===== config.mk =====
export PLATFORM = asap7
export DESIGN_NAME = fpadd_param_pipe
export DESIGN_NICKNAME = d
export VERILOG_FILES = /design/src/rtl/fpadd_param_pipe.sv
export SDC_FILE = /design/constraint.sdc
export NUM_CORES = 1
export LEC_CHECK = 0
export BUFFER_PORTS_ARGS = -buffer_cell BUFx4_ASAP7_75t_R
export CAP_MARGIN = 20
export CORE_ASPECT_RATIO = 1.25
export CORE_MARGIN = 1
export CORE_UTILIZATION = 45
export CORNER = BC
export DETAILED_ROUTE_END_ITERATION = 7
export PLACE_DENSITY_LB_ADDON = 0.25
export SLEW_MARGIN = 25
export SYNTH_ARGS = -nofsm -noshare
export SYNTH_HDL_FRONTEND = slang
export SYNTH_SLANG_ARGS = --single-unit

===== constraint.sdc =====
# times in ps, capacitances in fF
create_clock -name clk -period 790 [get_ports clk]
set_input_delay 79 -clock clk [delete_from_list [all_inputs] [get_ports clk]]
set_output_delay 79 -clock clk [all_outputs]
set_load 1 [all_outputs]

===== src/rtl/fpadd_param_pipe.sv =====
// ---------------------------------------------------------------------------
// fpadd_param_pipe
//   Parametrised 3-stage pipelined floating-point adder/subtractor with
//   valid/ready flow control. Subnormal inputs are flushed to zero. Rounding
//   is round-to-nearest-even. Zero, infinity and NaN operands are handled.
//
//   Stage 1: unpack, classify, resolve special operands, order by magnitude
//   Stage 2: align the smaller significand and add/subtract
//   Stage 3: normalise, round, detect overflow/underflow, pack
//
// Ports
//   clk        in   1      rising-edge clock
//   reset      in   1      synchronous, active-high; flushes every stage
//   in_valid   in   1      operands/op/tag valid
//   in_ready   out  1      transfer in when in_valid & in_ready
//   op_a       in   W      operand A {sign, exp, frac}
//   op_b       in   W      operand B
//   op_sub     in   1      0: A+B, 1: A-B
//   in_tag     in   TAG_W  opaque tag returned with the result
//   out_valid  out  1      result valid
//   out_ready  in   1      transfer out when out_valid & out_ready
//   result     out  W      packed sum
//   out_tag    out  TAG_W  tag of this result
//   out_flags  out  4      {invalid, overflow, underflow, inexact}
// ---------------------------------------------------------------------------
module fpadd_param_pipe #(
   parameter int EXP_W = 8,
   parameter int MAN_W = 23,
   parameter int TAG_W = 4,
   localparam int W = 1 + EXP_W + MAN_W
) (
   input  logic             clk,
   input  logic             reset,
   input  logic             in_valid,
   output logic             in_ready,
   input  logic [W-1:0]     op_a,
   input  logic [W-1:0]     op_b,
   input  logic             op_sub,
   input  logic [TAG_W-1:0] in_tag,
   output logic             out_valid,
   input  logic             out_ready,
   output logic [W-1:0]     result,
   output logic [TAG_W-1:0] out_tag,
   output logic [3:0]       out_flags
);

   // significand layout: {hidden, frac, guard, round, sticky}
   localparam int SIG_W     = MAN_W + 4;
   localparam int SUM_W     = SIG_W + 1;
   localparam int LZ_W      = $clog2(SIG_W + 1);
   localparam int XE_W      = EXP_W + 2;
   localparam int SHIFT_MAX = MAN_W + 3;

   localparam logic [EXP_W-1:0]       EXP_ONES = {EXP_W{1'b1}};
   localparam logic signed [XE_W-1:0] EXP_INF  = $signed({2'b00, {EXP_W{1'b1}}});
   localparam logic [W-1:0]           QNAN     = {1'b0, {EXP_W{1'b1}}, 1'b1, {(MAN_W-1){1'b0}}};

   // Leading-zero count of a significand; returns SIG_W for an all-zero input.
   function automatic logic [LZ_W-1:0] lzc(input logic [SIG_W-1:0] v);
      logic [LZ_W-1:0] n;
      logic            found;
      n     = LZ_W'(SIG_W);
      found = 1'b0;
      for (int i = SIG_W - 1; i >= 0; i--) begin
         if (!found && v[i]) begin
            n     = LZ_W'(SIG_W - 1 - i);
            found = 1'b1;
         end
      end
      return n;
   endfunction

   logic adv;

   // stage 1 registers
   logic             s1_valid_q, s1_valid_d;
   logic [TAG_W-1:0] s1_tag_q, s1_tag_d;
   logic             s1_sign_q, s1_sign_d;
   logic             s1_sub_q, s1_sub_d;
   logic [EXP_W-1:0] s1_ex_q, s1_ex_d, s1_ey_q, s1_ey_d;
   logic [MAN_W-1:0] s1_fx_q, s1_fx_d, s1_fy_q, s1_fy_d;
   logic             s1_spec_q, s1_spec_d;
   logic [W-1:0]     s1_spec_res_q, s1_spec_res_d;
   logic [3:0]       s1_spec_flags_q, s1_spec_flags_d;

   // stage 2 registers
   logic             s2_valid_q, s2_valid_d;
   logic [TAG_W-1:0] s2_tag_q, s2_tag_d;
   logic             s2_sign_q, s2_sign_d;
   logic [EXP_W-1:0] s2_ex_q, s2_ex_d;
   logic [SUM_W-1:0] s2_sum_q, s2_sum_d;
   logic             s2_spec_q, s2_spec_d;
   logic [W-1:0]     s2_spec_res_q, s2_spec_res_d;
   logic [3:0]       s2_spec_flags_q, s2_spec_flags_d;

   // output registers
   logic             out_valid_q, out_valid_d;
   logic [W-1:0]     result_q, result_d;
   logic [TAG_W-1:0] out_tag_q, out_tag_d;
   logic [3:0]       out_flags_q, out_flags_d;

   // stage 1 decode
   logic             a_sign, b_sign, a_zero, b_zero, a_inf, b_inf, a_nan, b_nan, swap;
   logic [EXP_W-1:0] a_exp, b_exp;
   logic [MAN_W-1:0] a_frac, b_frac;

   // stage 2 datapath
   logic [EXP_W-1:0] s2_d_exp;
   logic [SIG_W-1:0] mx, my, aligned, mask;
   logic [SUM_W-1:0] sum_n;

   // stage 3 datapath
   logic [LZ_W-1:0]         lz;
   logic [SIG_W-1:0]        norm_m;
   logic signed [XE_W-1:0]  ex_ext, norm_e, fin_e;
   logic [MAN_W+1:0]        rnd;
   logic [MAN_W-1:0]        fin_f;
   logic                    g_bit, r_bit, s_bit, round_up, inexact;
   logic [W-1:0]            res_n;
   logic [3:0]              flags_n;

   // Every stage advances together whenever the output slot is free or draining.
   always_comb begin
      adv      = !out_valid_q || out_ready;
      in_ready = adv;
   end

   // Stage 1: classify operands, resolve special cases, order by magnitude.
   always_comb begin
      a_sign = op_a[W-1];
      b_sign = op_b[W-1] ^ op_sub;
      a_exp  = op_a[W-2:MAN_W];
      b_exp  = op_b[W-2:MAN_W];
      a_frac = op_a[MAN_W-1:0];
      b_frac = op_b[MAN_W-1:0];
      a_zero = (a_exp == {EXP_W{1'b0}});
      b_zero = (b_exp == {EXP_W{1'b0}});
      a_inf  = (a_exp == EXP_ONES) && (a_frac == {MAN_W{1'b0}});
      b_inf  = (b_exp == EXP_ONES) && (b_frac == {MAN_W{1'b0}});
      a_nan  = (a_exp == EXP_ONES) && (a_frac != {MAN_W{1'b0}});
      b_nan  = (b_exp == EXP_ONES) && (b_frac != {MAN_W{1'b0}});
      swap   = (op_b[W-2:0] > op_a[W-2:0]);

      s1_valid_d      = s1_valid_q;
      s1_tag_d        = s1_tag_q;
      s1_sign_d       = s1_sign_q;
      s1_sub_d        = s1_sub_q;
      s1_ex_d         = s1_ex_q;
      s1_ey_d         = s1_ey_q;
      s1_fx_d         = s1_fx_q;
      s1_fy_d         = s1_fy_q;
      s1_spec_d       = s1_spec_q;
      s1_spec_res_d   = s1_spec_res_q;
      s1_spec_flags_d = s1_spec_flags_q;

      if (adv) begin
         s1_valid_d = in_valid;
         if (in_valid) begin
            s1_tag_d = in_tag;
            s1_sub_d = a_sign ^ b_sign;
            if (swap) begin
               s1_sign_d = b_sign;
               s1_ex_d   = b_exp;
               s1_ey_d   = a_exp;
               s1_fx_d   = b_frac;
               s1_fy_d   = a_frac;
            end else begin
               s1_sign_d = a_sign;
               s1_ex_d   = a_exp;
               s1_ey_d   = b_exp;
               s1_fx_d   = a_frac;
               s1_fy_d   = b_frac;
            end

            s1_spec_d       = 1'b1;
            s1_spec_flags_d = 4'b0000;
            if (a_nan || b_nan) begin
               s1_spec_res_d = QNAN;
            end else if (a_inf && b_inf && (a_sign != b_sign)) begin
               s1_spec_res_d   = QNAN;
               s1_spec_flags_d = 4'b1000;
            end else if (a_inf) begin
               s1_spec_res_d = {a_sign, EXP_ONES, {MAN_W{1'b0}}};
            end else if (b_inf) begin
               s1_spec_res_d = {b_sign, EXP_ONES, {MAN_W{1'b0}}};
            end else if (a_zero && b_zero) begin
               // only (-0)+(-0) keeps the negative sign
               s1_spec_res_d = {a_sign & b_sign, {(W-1){1'b0}}};
            end else if (a_zero) begin
               s1_spec_res_d = {b_sign, op_b[W-2:0]};
            end else if (b_zero) begin
               s1_spec_res_d = {a_sign, op_a[W-2:0]};
            end else begin
               s1_spec_d     = 1'b0;
               s1_spec_res_d = {W{1'b0}};
            end
         end else begin
            s1_spec_d = 1'b0;
         end
      end else begin
         s1_valid_d = s1_valid_q;
      end
   end

   // Stage 2: align the smaller significand with sticky collection, then add/subtract.
   always_comb begin
      s2_d_exp = s1_ex_q - s1_ey_q;
      mx       = {1'b1, s1_fx_q, 3'b000};
      my       = {1'b1, s1_fy_q, 3'b000};
      mask     = {SIG_W{1'b0}};
      if (int'(s2_d_exp) >= SHIFT_MAX) begin
         // Y lies entirely below the sticky position
         aligned = {{(SIG_W-1){1'b0}}, 1'b1};
      end else begin
         mask    = ~({SIG_W{1'b1}} << s2_d_exp);
         aligned = (my >> s2_d_exp) | {{(SIG_W-1){1'b0}}, |(my & mask)};
      end
      if (s1_sub_q) begin
         sum_n = {1'b0, mx} - {1'b0, aligned};
      end else begin
         sum_n = {1'b0, mx} + {1'b0, aligned};
      end

      s2_valid_d      = s2_valid_q;
      s2_tag_d        = s2_tag_q;
      s2_sign_d       = s2_sign_q;
      s2_ex_d         = s2_ex_q;
      s2_sum_d        = s2_sum_q;
      s2_spec_d       = s2_spec_q;
      s2_spec_res_d   = s2_spec_res_q;
      s2_spec_flags_d = s2_spec_flags_q;
      if (adv) begin
         s2_valid_d = s1_valid_q;
         if (s1_valid_q) begin
            s2_tag_d        = s1_tag_q;
            s2_sign_d       = s1_sign_q;
            s2_ex_d         = s1_ex_q;
            s2_sum_d        = sum_n;
            s2_spec_d       = s1_spec_q;
            s2_spec_res_d   = s1_spec_res_q;
            s2_spec_flags_d = s1_spec_flags_q;
         end else begin
            s2_spec_d = 1'b0;
         end
      end else begin
         s2_valid_d = s2_valid_q;
      end
   end

   // Stage 3: normalise, round to nearest-even, range-check and pack.
   always_comb begin
      ex_ext = $signed({2'b00, s2_ex_q});
      lz     = lzc(s2_sum_q[SIG_W-1:0]);
      if (s2_sum_q[SUM_W-1]) begin
         // carry out: drop one bit into sticky
         norm_m = s2_sum_q[SUM_W-1:1] | {{(SIG_W-1){1'b0}}, s2_sum_q[0]};
         norm_e = ex_ext + $signed({{(XE_W-1){1'b0}}, 1'b1});
      end else begin
         norm_m = s2_sum_q[SIG_W-1:0] << lz;
         norm_e = ex_ext - $signed({{(XE_W-LZ_W){1'b0}}, lz});
      end

      g_bit    = norm_m[2];
      r_bit    = norm_m[1];
      s_bit    = norm_m[0];
      round_up = g_bit & (r_bit | s_bit | norm_m[3]);
      inexact  = g_bit | r_bit | s_bit;
      rnd      = {1'b0, norm_m[SIG_W-1:3]} + {{(MAN_W+1){1'b0}}, round_up};
      if (rnd[MAN_W+1]) begin
         fin_e = norm_e + $signed({{(XE_W-1){1'b0}}, 1'b1});
         fin_f = rnd[MAN_W:1];
      end else begin
         fin_e = norm_e;
         fin_f = rnd[MAN_W-1:0];
      end

      if (s2_spec_q) begin
         res_n   = s2_spec_res_q;
         flags_n = s2_spec_flags_q;
      end else if (s2_sum_q == {SUM_W{1'b0}}) begin
         // exact cancellation of nonzero operands gives +0
         res_n   = {W{1'b0}};
         flags_n = 4'b0000;
      end else if (fin_e >= EXP_INF) begin
         res_n   = {s2_sign_q, EXP_ONES, {MAN_W{1'b0}}};
         flags_n = 4'b0101;
      end else if (fin_e[XE_W-1] || (fin_e == {XE_W{1'b0}})) begin
         res_n   = {s2_sign_q, {(W-1){1'b0}}};
         flags_n = 4'b0011;
      end else begin
         res_n   = {s2_sign_q, fin_e[EXP_W-1:0], fin_f};
         flags_n = {3'b000, inexact};
      end

      out_valid_d = out_valid_q;
      result_d    = result_q;
      out_tag_d   = out_tag_q;
      out_flags_d = out_flags_q;
      if (adv) begin
         out_valid_d = s2_valid_q;
         if (s2_valid_q) begin
            result_d    = res_n;
            out_tag_d   = s2_tag_q;
            out_flags_d = flags_n;
         end else begin
            out_flags_d = out_flags_q;
         end
      end else begin
         out_valid_d = out_valid_q;
      end
   end

   // Pipeline state; reset drops every in-flight operation.
   always_ff @(posedge clk) begin
      if (reset) begin
         s1_valid_q      <= 1'b0;
         s1_tag_q        <= {TAG_W{1'b0}};
         s1_sign_q       <= 1'b0;
         s1_sub_q        <= 1'b0;
         s1_ex_q         <= {EXP_W{1'b0}};
         s1_ey_q         <= {EXP_W{1'b0}};
         s1_fx_q         <= {MAN_W{1'b0}};
         s1_fy_q         <= {MAN_W{1'b0}};
         s1_spec_q       <= 1'b0;
         s1_spec_res_q   <= {W{1'b0}};
         s1_spec_flags_q <= 4'b0000;
         s2_valid_q      <= 1'b0;
         s2_tag_q        <= {TAG_W{1'b0}};
         s2_sign_q       <= 1'b0;
         s2_ex_q         <= {EXP_W{1'b0}};
         s2_sum_q        <= {SUM_W{1'b0}};
         s2_spec_q       <= 1'b0;
         s2_spec_res_q   <= {W{1'b0}};
         s2_spec_flags_q <= 4'b0000;
         out_valid_q     <= 1'b0;
         result_q        <= {W{1'b0}};
         out_tag_q       <= {TAG_W{1'b0}};
         out_flags_q     <= 4'b0000;
      end else begin
         s1_valid_q      <= s1_valid_d;
         s1_tag_q        <= s1_tag_d;
         s1_sign_q       <= s1_sign_d;
         s1_sub_q        <= s1_sub_d;
         s1_ex_q         <= s1_ex_d;
         s1_ey_q         <= s1_ey_d;
         s1_fx_q         <= s1_fx_d;
         s1_fy_q         <= s1_fy_d;
         s1_spec_q       <= s1_spec_d;
         s1_spec_res_q   <= s1_spec_res_d;
         s1_spec_flags_q <= s1_spec_flags_d;
         s2_valid_q      <= s2_valid_d;
         s2_tag_q        <= s2_tag_d;
         s2_sign_q       <= s2_sign_d;
         s2_ex_q         <= s2_ex_d;
         s2_sum_q        <= s2_sum_d;
         s2_spec_q       <= s2_spec_d;
         s2_spec_res_q   <= s2_spec_res_d;
         s2_spec_flags_q <= s2_spec_flags_d;
         out_valid_q     <= out_valid_d;
         result_q        <= result_d;
         out_tag_q       <= out_tag_d;
         out_flags_q     <= out_flags_d;
      end
   end

   assign out_valid = out_valid_q;
   assign result    = result_q;
   assign out_tag   = out_tag_q;
   assign out_flags = out_flags_q;

endmodule


; ---- Yosys cells after proc, flatten, opt, wreduce, memory -nomap -nowiden
; Cells that the tools add are included.
[op_classes]
n_addsub = 7
n_mul = 0
div_mod_pow = 0
magnitude_cmp = 3
n_eq_ne = 3
shift = 3
muxes = 90
bitwise_logic = 12
n_reduce_logical = 75
[ops]
columns = operator, n
row1 = 2-to-1 mux 32 bit, 9
row2 = 2-to-1 mux 5 bit, 27
row3 = 2-to-1 mux 23 bit, 3
row4 = 2-to-1 mux 31 bit, 2
row5 = 2-to-1 mux 27 bit, 2
row6 = OR 27 x 1 -> 27 bit, 2
row7 = zero test 23 bit, 2
row8 = nonzero test 23 bit, 2
row9 = 2-to-1 mux 1 bit, 36
row10 = logical AND 1 bit, 33
row11 = greater-than comparator 31 bit, 1
row12 = adder 27 x 27 -> 28 bit, 1
row13 = zero test 28 bit, 1
row14 = 2-to-1 mux 28 bit, 1
row15 = subtractor 27 x 27 -> 28 bit, 1
row16 = AND 27 bit, 1
row17 = zero test 1 bit, 27
row18 = NOT 27 bit, 1
row19 = OR reduction 27 bit, 1
row20 = left shift 27 x 5 -> 27 bit, 1
row21 = left shift 27 x 8 -> 27 bit (first input constant), 1
row22 = right shift 27 x 8 -> 27 bit, 1
row23 = adder 24 x 1 -> 25 bit, 1
row24 = 2-to-1 mux 10 bit, 2
row25 = other kinds (19), 34
[word_totals]
regBits = 226
latchBits = 0
ramBits = 0
mem_bits_ro = 0
out_inout_bits = 42
word_cells = 216
n_memories = 0

; ---- Logic depth before layout (Yosys ltp)
; Gate-level depths: netlist of the first run.
[logic_depth]
ltp_word = 92
ltp_mapped = 27

; ---- Worst setup path before layout of the first run
; No wires, ideal clock.
[synth_timing]
kind = flip-flop to flip-flop
startpoint = reg s2_sum_q[23]
endpoint = reg result_q[14] (netlist: result[14])
setup_time_ps = 10.1
arrival_ps = 585.6
t_required_ps = 779.9
slack_ps = 194.3
path_stages_with_launch = 27
period_less_slack_ps = 595.7
path_cell_list = DFFHQNx1 -> AND4x1 -> BUFx2 -> AND5x1 -> AND4x1 -> OR2x2 -> INVx1 -> BUFx2 -> BUFx2 -> FAx1 -> INVx1 -> AO21x1 -> AO22x1 -> AO21x1 -> AO31x2 -> XNOR2x2 -> NAND2x1 -> AO21x1 -> OR5x1 -> OA21x2 -> OR5x1 -> AO22x2 -> NAND2x2 -> NOR3x2 -> BUFx6f -> AO221x1 -> OA211x2
[synth_via]
elab_chain_cells = 84
elab_cells_between_ends = 114
classes_between = add/sub (3) / order compare (1) / shift (1) / mux (55) / bitwise (4) / reduce/logical (50)
[synth_rtl]
columns = element, line_no
row1 = start: declaration, 91  ; logic [SUM_W-1:0] s2_sum_q, s2_sum_d;
row2 = start signal: assignment, 331  ; s2_sum_q <= {SUM_W{1'b0}};
row3 = start signal: assignment, 355  ; s2_sum_q <= s2_sum_d;
row4 = "parallel branches: the longest is 82 deep, another holds logical AND 1 bit", n/a
row5 = 2-to-1 mux 32 bit (*), 280  ; end else if (s2_sum_q == {SUM_W{1'b0}}) begin
row6 = 2-to-1 mux 32 bit (*), 277  ; if (s2_spec_q) begin
row7 = end signal: assignment, 336  ; result_q <= {W{1'b0}};
row8 = end signal: assignment, 360  ; result_q <= result_d;
row9 = end: declaration, 98  ; logic [W-1:0] result_q, result_d;
; Mark *: on every way between the ends.
; A chain may end at the register's enable or synchronous reset.

; ---- Worst setup path in the final report of the first run
[layout_timing]
startpoint = reg s2_sum_q[23]
endpoint = reg result_q[13] (netlist: result[13])
; The elaborated chain is that of the path after synthesis.

==> impl_results.md, run 1 <==
- Status: finished, final reports clean
- Dominant cells by area after synthesis: DFFHQNx1, OA211x2, NAND2x1
- All-layer global routing usage: 0.120
- Crit path required time: between 800 and 900 ps
- M2 WL: roughly 2800 um
- Synth Instances: about 2500
- Worst hold margin: ~40 ps
- Clock root buffer: BUFx8
- Worst Setup End Kind: register
- Count leader, synth: INVx1
- Simple-gate area share of the yosys netlist: 0.259
- Vias: 24100
- DP HPWL: slightly above 6000 um
- Routability Congestion: approximately 0.63
- Maximum net fanout on the critical path: 39
- Yosys top cell area share: 0.215
- DR pass1 iterations: 5
- Hold_buf cts: 0
- CTS sink cnt: 220
- Yosys cell types: 52
- Worst hold-check path type: reg -> reg
- Share of cells above drive strength 1: 0.389
- Final setup violating endpoints: 0
- Fin. max-slew vios: 0
- IO Pins: 115
- Synthesized cell area: around 300 sq um
- Fin Setup TNS: 0 ps
- CTS Buffer Depth: 3
- Crit path buf inv count: 1
- Initial Util: 0.454
- Wire length on M3: roughly 4100 um
- Period minus WS final: 683 ps
- Slowest Stage Delay on Critical Path: slightly below 80 ps
- Max VDD drop: 2140 uV
- Die Y: slightly above 30 um
- Crit path max-delay family: simple AND/OR/NAND/NOR gates
- Sequential area share after synthesis: 0.215
- Pwr per Cell Area: around 6600 mW/mm^2
- Vias in the first global route: roughly 21000
- Leakage power: between 150 and 200 nW
- Routed wl M4: about 750 um
- XOR/XNOR share of the synthesized area: 0.0590
- Post-route DRC: 0
- Rel. slew slack: 0.282
- # nets final: between 2000 and 2500
- Htree depth: 1
- Largest family of logic cells by synthesized area: compound AO/OA/AOI/OAI gates
- RSZ-0062 raised after global routing: no
- Commonest cells post-synth: INVx1, OA211x2, NAND2x1, DFFHQNx1, BUFx2
- Top cell type by total area after synthesis: DFFHQNx1
- Setup bufs post-CTS: 0
- Routed Antenna Nets: 0
- Worst slew pin tran: around 230 ps
- DR iter-0 viols: 737
- CTS resizes: 0
- FMAX: around 1500 MHz
- Fin crit share: 0.864
- Reg clk slew, reported paths: roughly 13 ps
- Via/cell ratio: about 9.2
- Syn_nets: 2537
- Largest net degree at the start of global routing: 83
- Core area: about 660 sq um
- Congestion Overflow GR: 0
- First-pass GRT wire length: between 10000 and 15000 um
- Mapped Avg Cell Area: approximately 0.12 sq um
- Cell Rows: 106
- Max-cap viol count: 0
- Final Hold Fails: 0
- Avg WL per Cell: roughly 3 um
- Adder-cell area share of the yosys netlist: 0.0207
- Critical path's slowest cell: AND4x1
- Num CTS Buffers: 14
- Post-synthesis register bit count: 220
- Routed wire length: just over 8000 um
- Crit Path Class: reg -> reg
- Synth async-reset ratio: 0
- Top_reg_cell synth: DFFHQNx1
- PortBufs: 114
- Die Wd: roughly 25 um
- Fillers: ~3300
- Compound-Gate Fraction of Synth Area: 0.358
- Setup Skew: 5.95 ps
- CTS tree: done
- Crit start category: register
- Die area: roughly 770 sq um
- Data arrival time of the worst path: ~740 ps
- Clock Latency Late Sink: roughly 66 ps
- ANT cells: 0
- Crit-path cells: AND4x1 -> AND4x1 -> AND3x1 -> OR2x2 -> AO221x1 -> OR3x1 -> BUFx3 -> AOI211x1 -> NOR3x1 -> OA33x2 -> OA22x2 -> NOR3x2 -> AND3x1 -> NAND2x1 -> XOR2x2 -> AO31x2 -> NOR3x2 -> AO221x1 -> OA211x2
- Yosys warnings: 1
- Area Overhead vs Synth: 2.87%
[layer usage]
metal  global-route usage  part of all wire  up-vias
M3                  0.251              0.50     1762
M1                      -                 -     8860
M5                 0.0423             0.055        2
M2                  0.271              0.35    13200
M6                      0           0.00012        0
M7                      0                 0        -
M4                 0.0177             0.093      233
[flip-flops by register name, indices dropped and copies added (netlist names)]
name and count:
s2_tag_q 4, s2_spec_res_q 32, s1_fx_q 23, s1_spec_q 1
s2_spec_flags_q 1, s2_ex_q 8, out_flags 4, s2_sign_q 1
s2_spec_q 1, s1_ex_q 8, s1_valid_q 1, s1_tag_q 4
s1_fy_q 23, result 32, s2_sum_q 28, s2_valid_q 1
out_valid 1, s1_ey_q 8, s1_sub_q 1, out_tag 4
s1_sign_q 1, s1_spec_flags_q 1, s1_spec_res_q 32
[cells in the final DEF (no fill, tap or decap), types with 80 or more instances in the layout]
master and n:
OR3x1 105, AO21x1 118, OA211x2 227, AND3x1 91, BUFx4 114, AND2x2 130
DFFHQNx1 220, INVx1 229, NAND2x1 220, AOI211x1 85, OA21x2 90, XNOR2x2 80
[metrics by stage]
step / cells / area [sq um] / worst slack (ps) / total power, mW / util
3_5_place_dp: 2592 / 302 / 120 / 1.67 / 0.458
4_1_cts: 2616 / 308 / 124 / 2.01 / 0.467
3_3_place_gp: 2592 / 302 / 128 / 1.66 / 0.458
2_1_floorplan: 2462 / 299 / 194 / 1.54 / -
5_1_grt: 2616 / 308 / 95.4 / 2.07 / 0.467
6_report: 2616 / 308 / 107 / 2.02 / 0.467
[power breakdown]
part	switching [mW]	total [mW]	internal, mW	leakage [nW]
Sequential	0.0423	0.499	0.457	35.7
Clock	0.156	0.354	0.198	5.65
Combinational	0.631	1.17	0.541	157
[kinds of logic after synthesis]
| family | Yosys count |
|---|---|
| simple gates | 825 |
| compound gates | 819 |
| buf+inv | 442 |
| flops | 220 |
| xor+xnor | 110 |
| fa+ha+maj | 46 |
[area by class of cell]
class | instances | area [sq um] | area share
tap | 212 | 6.18 | 0.0201
sequential | 220 | 64.2 | 0.209
clock buffer | 21 | 5.54 | 0.0180
multi-input combinational | 1800 | 208 | 0.677
clock inverter | 3 | 0.262 | 0.000853
timing repair buffer | 130 | 13.0 | 0.0424
inverter | 230 | 10.1 | 0.0328
[final timing paths]
kind                                    to         start  slack (ps)  cells past startpoint
worst max-delay path            result[13]  s2_sum_q[23]         107                     19
worst min-delay path            result[10]    result[10]          40                      1
worst max register to register  result[13]  s2_sum_q[23]         107                     19
worst min register to register  result[10]    result[10]          40                      1
(Power assumes the default switching activity.)
==> run 2: changes to the inputs <==
--- a/config.mk
+++ b/config.mk
@@ -7,7 +7,6 @@
 export LEC_CHECK = 0
 export BUFFER_PORTS_ARGS = -buffer_cell BUFx4_ASAP7_75t_R
 export CAP_MARGIN = 20
-export CORE_ASPECT_RATIO = 1.25
 export CORE_MARGIN = 1
 export CORE_UTILIZATION = 45
 export CORNER = BC
==> run 2 against run 1 <==
Against the previous run:
- setup slack better by 12 ps
- cell count is 0.99% higher
- first-iteration DRC count is 23% higher
- critical endpoint is now s2_sum_q[26]
- utilization is 0.23 points higher
- flip-flop and latch count stayed put
- non-clock buffer count stayed put
- clock-buffer cell count is 2 lower
- largest power group unchanged
- wire length is 0.50% lower
- critical path depth is 2 higher
==> impl_results.md, run 2 (synthesis gave the netlist of run 1 again) <==
- PortBufs: 114
- Clock root buffer: BUFx8
- Via/cell ratio: a little over 9
- Worst slew pin tran: about 230 ps
- Largest net degree at the start of global routing: between 100 and 150
- Max VDD drop: between 2000 and 2500 uV
- Num CTS Buffers: 14
- Clock Latency Late Sink: roughly 65 ps
- Highest-count cells in the layout ignoring fill and taps: INVx1, OA211x2, NAND2x1, DFFHQNx1, AND2x2
- CTS Buffer Depth: 3
- Worst hold margin: between 40 and 50 ps
- P_int: approximately 1.2 mW
- DP HPWL: between 6000 and 7000 um
- Gate power share: 0.575
- Setup bufs post-CTS: 0
- Routed Antenna Nets: 0
- ANT cells: 0
- CTS resizes: 0
- Crit-path cells: INVx1 -> NAND2x1 -> FAx1 -> NOR2x1 -> AO221x1 -> AO222x2 -> OA211x2 -> XNOR2x2 -> AND3x1 -> AOI211x1 -> AO21x1 -> OA211x2 -> OR3x1 -> AO211x2 -> OA211x2 -> AO211x2 -> AO221x1 -> AO21x1 -> AND3x1 -> OR4x1 -> NAND3x1
- Max-cap viol count: 0
- Vias: about 24000
- Status: finished, final reports clean
- First-pass GRT wire length: approximately 12000 um
- Post-route DRC: 0
- Crit path required time: around 840 ps
- Reg clk slew, reported paths: 14 ps
- Clock network fraction of design power: 0.178
- Crit start category: register
- Pwr per Cell Area: 6550 mW/mm^2
- Setup Skew: around 5.8 ps
- Congestion Overflow GR: 0
- Crit Path Class: reg -> reg
- Rel. slew slack: 0.278
- Data arrival time of the worst path: between 700 and 800 ps
- IO Pins: about 120
- RSZ-0062 raised after global routing: no
- Share of cells above drive strength 1: 0.389
- Fin crit share: 0.849
- FMAX: between 1000 and 1500 MHz
- CP most frequent cell: OA211x2
- Routability Congestion: around 0.63
- Routed wire length: between 8000 and 9000 um
- Crit path max-delay family: compound AO/OA/AOI/OAI gates
- Cell Rows: 95
- Flop pwr share: 0.246
- Htree depth: 1
- Initial Util: 0.454
- Slowest Stage Delay on Critical Path: 67 ps
- All-layer global routing usage: 0.120
- Worst Setup End Kind: register
- Die area: about 770 sq um
- Core area: 659 sq um
- DR pass1 iterations: 4
- Hold_buf cts: 0
- Fin Setup TNS: 0 ps
- Fin. max-slew vios: 0
- Final Hold Fails: 0
- Leakage power: about 200 nW
- P_sw: roughly 830 uW
- Avg WL per Cell: ~3 um
- Final setup violating endpoints: 0
- DR iter-0 viols: 904
- CTS tree: done
- Die Wd: 27.8 um
- Final WS setup: between 100 and 150 ps
- Critical path's slowest cell: AND3x1
- Most common cell after layout, fill and taps aside: INVx1
- Area Overhead vs Synth: 3.52%
- Crit path buf inv count: 1
- Setup WS pre-CTS: 131 ps
- Period minus WS final: ~670 ps
- Vias in the first global route: between 20000 and 25000
- Worst hold-check path type: reg -> reg
- CTS sink cnt: 220
- Switch share: 0.410
- Maximum net fanout on the critical path: 36
- Die Y: about 28 um
- # nets final: between 2000 and 2500
-- run 2: cell count changes in the layout (fill, tap and decap cells not counted), sizes merged --
cell | before | now
CKINVDC | 0 | 3
BUF | 151 | 149
INV | 233 | 232
-- run 2: final cells by class --
type	instances	area [sq um]
repair buffers	130	13.5
flip-flops and latches	220	64.2
fillers	3336	350
well taps	238	6.94
clock buffers	19	5.39
clock inverters	5	1.17
inverters	230	10.1
multi-input cells	1800	208
-- run 2: final timing paths --
kind                            slack (ps)            to  cells after the start  startpoint
worst max-delay path                   119  s2_sum_q[26]                     21  s1_ey_q[0]
worst min register to register          41    result[10]                      1  result[10]
worst min-delay path                    41    result[10]                      1  result[10]
worst max register to register         119  s2_sum_q[26]                     21  s1_ey_q[0]
-- run 2: per-layer routing --
layer | part of all wire | vias up | track usage | wire length, um
M1 | - | 8860 | - | -
M2 | 0.37 | 13200 | 0.287 | 2930
M3 | 0.49 | 1882 | 0.250 | 3970
M4 | 0.11 | 190 | 0.0216 | 866
M5 | 0.032 | 0 | 0.0240 | 256
M6 | 0 | 0 | 0 | 0
M7 | 0 | - | 0 | 0
-- run 2: worst reg2reg max path, stage by stage (launching register included) --
cell	delay [ps]
DFFHQNx1	50
INVx1	17
NAND2x1	10
FAx1	39
NOR2x1	13
AO221x1	29
AO222x2	32
OA211x2	30
XNOR2x2	58
AND3x1	78
AOI211x1	45
AO21x1	25
OA211x2	28
OR3x1	26
AO211x2	21
OA211x2	34
AO211x2	22
AO221x1	27
AO21x1	21
AND3x1	16
OR4x1	28
NAND3x1	12
-- run 2: power by group through the flow --
stage	combinational [mW]	sequential (mW)	clock, mW
after CTS	1.15	0.499	0.364
final	1.17	0.499	0.361
after global routing	1.20	0.500	0.376
after floorplan	1.05	0.490	0
after global placement	1.14	0.512	0
after detailed placement	1.15	0.512	0
-- run 2: per-stage QoR --
step	power [mW]	instances	cell area, sq um	util
2_1_floorplan	1.54	2462	299	-
3_3_place_gp	1.65	2616	302	0.459
3_5_place_dp	1.66	2616	302	0.459
4_1_cts	2.01	2640	309	0.469
5_1_grt	2.07	2642	310	0.470
6_report	2.03	2642	310	0.470
==> run 3: changes to the inputs <==
--- a/config.mk
+++ b/config.mk
@@ -5,6 +5,7 @@
 export SDC_FILE = /design/constraint.sdc
 export NUM_CORES = 1
 export LEC_CHECK = 0
+export ABC_AREA = 1
 export BUFFER_PORTS_ARGS = -buffer_cell BUFx4_ASAP7_75t_R
 export CAP_MARGIN = 20
 export CORE_MARGIN = 1
==> constraint.sdc (replaced) <==
# times in ps, capacitances in fF
create_clock -name clk -period 580 [get_ports clk]
set_input_delay 58 -clock clk [delete_from_list [all_inputs] [get_ports clk]]
set_output_delay 58 -clock clk [all_outputs]
set_load 1 [all_outputs]
==> run 3 against run 2 <==
Against the previous run:
- register-to-register slack lost 100 ps
- wire length grew 14%
- power grew 44%
- setup slack lost 100 ps
- clock-buffer cell count shrank 1
- critical endpoint is now result[2]
- worst hold slack lost 30 ps
- clock power grew 39%
- fmax grew 19%
==> impl_results.md, run 3 <==
- Yosys warnings: 1
- Routability Congestion: roughly 0.66
- DP HPWL: between 7000 and 8000 um
- Vias in the first global route: approximately 25000
- PortBufs: approximately 110
- Fin Setup TNS: 0 ps
- Die Y: about 30 um
- Worst Setup EP: result[2]
- Num CTS Buffers: 15
- Core area: around 770 sq um
- Worst Setup End Kind: register
- Fin. max-slew vios: 0
- Sequential area share after synthesis: 0.184
- Largest net degree at the start of global routing: just over 90
- Avg WL per Cell: 2.59 um
- Commonest cells post-synth: AO21x1, AOI21x1, INVx1, NOR2x1, NAND2x1
- Synthesized cell area: 349 sq um
- Vias: 28100
- Crit Path Class: reg -> reg
- Die area: around 890 sq um
- Pwr per Cell Area: roughly 7800 mW/mm^2
- Status: finished, final reports clean
- Post-synthesis register bit count: 220
- Congestion Overflow GR: 0
- Worst hold margin: 11.0 ps
- Worst Reg-to-Reg Cells: 27
- Period minus WS final: between 500 and 600 ps
- Final setup violating endpoints: 0
- Area Overhead vs Synth: 6.91%
- Mapped Avg Cell Area: ~0.11 sq um
- R2R Setup Slk: about 15 ps
- CTS tree: done
- Final core utilization: 0.488
- Yosys cell types: 46
- # nets final: between 3000 and 4000
- Yosys top cell area share: 0.184
- Dominant cells by area after synthesis: DFFHQNx1, AOI21x1, AO21x1
- DR pass1 iterations: 6
- Most common cell after layout, fill and taps aside: AO21x1
- CTS sink cnt: 220
- Post-route DRC: 0
- FMAX: about 1800 MHz
- Data arrival time of the worst path: 620 ps
- Synth Instances: around 3200
- All-layer global routing usage: 0.120
- Worst slew pin tran: about 240 ps
- Clock root buffer: BUFx8
- IO Pins: roughly 120
- Setup Skew: roughly 7 ps
- Cell Rows: 102
- ANT cells: 0
- Final Hold Fails: 0
- Crit start category: register
- Count leader, synth: AO21x1
- Leakage power: 237 nW
- Crit path required time: roughly 640 ps
- Max VDD drop: between 2000 and 3000 uV
- Maximum net fanout on the critical path: 38
- Fin crit share: 0.974
- First-pass GRT wire length: around 14000 um
- Worst r2r src: s2_sum_q[25]
- Top_reg_cell synth: DFFHQNx1
- Via/cell ratio: approximately 7.9
- Die Wd: 29.9 um
- Critical R2R Capture: result[2]
- Share of cells above drive strength 1: 0.203
- Syn_nets: between 3000 and 4000
- Rel. slew slack: 0.262
- Routed wire length: a little over 9000 um
- Synth async-reset ratio: 0
- Initial Util: 0.456
- Htree depth: 1
- DR iter-0 viols: 570
- Max-cap viol count: 0
- Worst setup startpoint: s2_sum_q[25]
- Routed Antenna Nets: 0
- Worst hold-check path type: in -> reg
- CTS Buffer Depth: 3
- Top cell type by total area after synthesis: DFFHQNx1
- Clock Latency Late Sink: 66 ps
- Highest-count cells in the layout ignoring fill and taps: AO21x1, AOI21x1, INVx1
- Reg clk slew, reported paths: about 15 ps
run 3: changes by cell type in the layout (fill, tap and decap cells not counted), sizes merged, moves of 176 or more:
cell	change
AO21	+302
NOR2	+282
OAI21	+234
INV	+176
AOI21	+387
OA211	-215
run 3: worst min-delay path by stage:
stage	startpoint	endpoint	slack [ps]	depth (start not counted)
finish	in_tag[2]	s1_tag_q[2]	11	3
global route	in_tag[0]	s1_tag_q[0]	8	3
CTS	in_tag[2]	s1_tag_q[2]	7	3
detailed placement	s2_tag_q[1]	s2_tag_q[1]	36	1
global placement	s2_tag_q[2]	s2_tag_q[2]	35	1
floorplan	s2_tag_q[0]	s2_tag_q[0]	34	1
run 3: logic make-up after synthesis:
kind of cell,Yosys count,synth area share
AO/OA/AOI/OAI,1292,0.396
XOR/XNOR,79,0.0363
adder cells (fa/ha/maj),9,0.00380
buffers and inverters,592,0.0994
flip-flops,220,0.184
AND/OR/NAND/NOR,992,0.281
run 3: power by group:
| part | internal [mW] | switching, mW |
|---|---|---|
| Combinational | 0.654 | 1.10 |
| Sequential | 0.623 | 0.0430 |
| Clock | 0.263 | 0.239 |
run 3: layout make-up:
class                           instances  area (sq um)
Fill cell                            4025           392
Multi-Input combinational cell       2372           251
Sequential cell                       220          64.2
Timing Repair Buffer                  252          25.8
Inverter                              404          17.9
Tap cell                              256          7.46
Clock buffer                           18          5.12
Clock inverter                          6          1.71
Timing Repair inverter                  2         0.131
run 3: what timing repair did:
item	CTS	global route
pin swaps	4	21
hold buffers	0	0
endpoints found under the setup margin	28	40
gates resized for setup	4	18
cloned	2	2
setup buffers	5	38
run 3: per-layer routing:
layer / GRT usage / up-vias / wire length (um)
M1: - / 10800 / -
M2: 0.296 / 15300 / 3560
M3: 0.243 / 1727 / 4470
M4: 0.0201 / 176 / 840
M5: 0.0240 / 2 / 283
M6: 0 / 0 / 2
M7: 0 / - / 0
run 3: per-stage QoR:
| step | power [mW] | instances | area (sq um) | setup WS [ps] |
|---|---|---|---|---|
| finish | 2.93 | 3530 | 373 | 15.2 |
| global route | 3.01 | 3530 | 373 | -2.87 |
| CTS | 2.86 | 3489 | 369 | 0.601 |
| detailed placement | 2.36 | 3458 | 361 | -10.1 |
| global placement | 2.35 | 3458 | 361 | -0.0763 |
| floorplan | 2.15 | 3184 | 350 | -4.91 |
run 3: worst max-delay path, stage by stage, from the launching register on:
cell and delay, ps:
DFFHQNx1 43, NAND2x1 18, NOR2x2 19, NAND3x2 20
NOR3x2 18, NAND3x2 17, NOR2x2 17, NAND2x1 28
NAND2x1 18, BUFx6f 24, AND2x2 32, INVx1 12
AOI21x1 15, AOI21x1 19, NOR2x2 16, NAND3x2 21
NOR2x2 18, BUFx4f 21, NAND3x1 14, NAND2x1 14
NAND2x1 14, NOR2x1 11, AOI21x1 18, OAI21x1 26
INVx3 16, BUFx6f 17, NAND2x1 8, AOI21x1 9
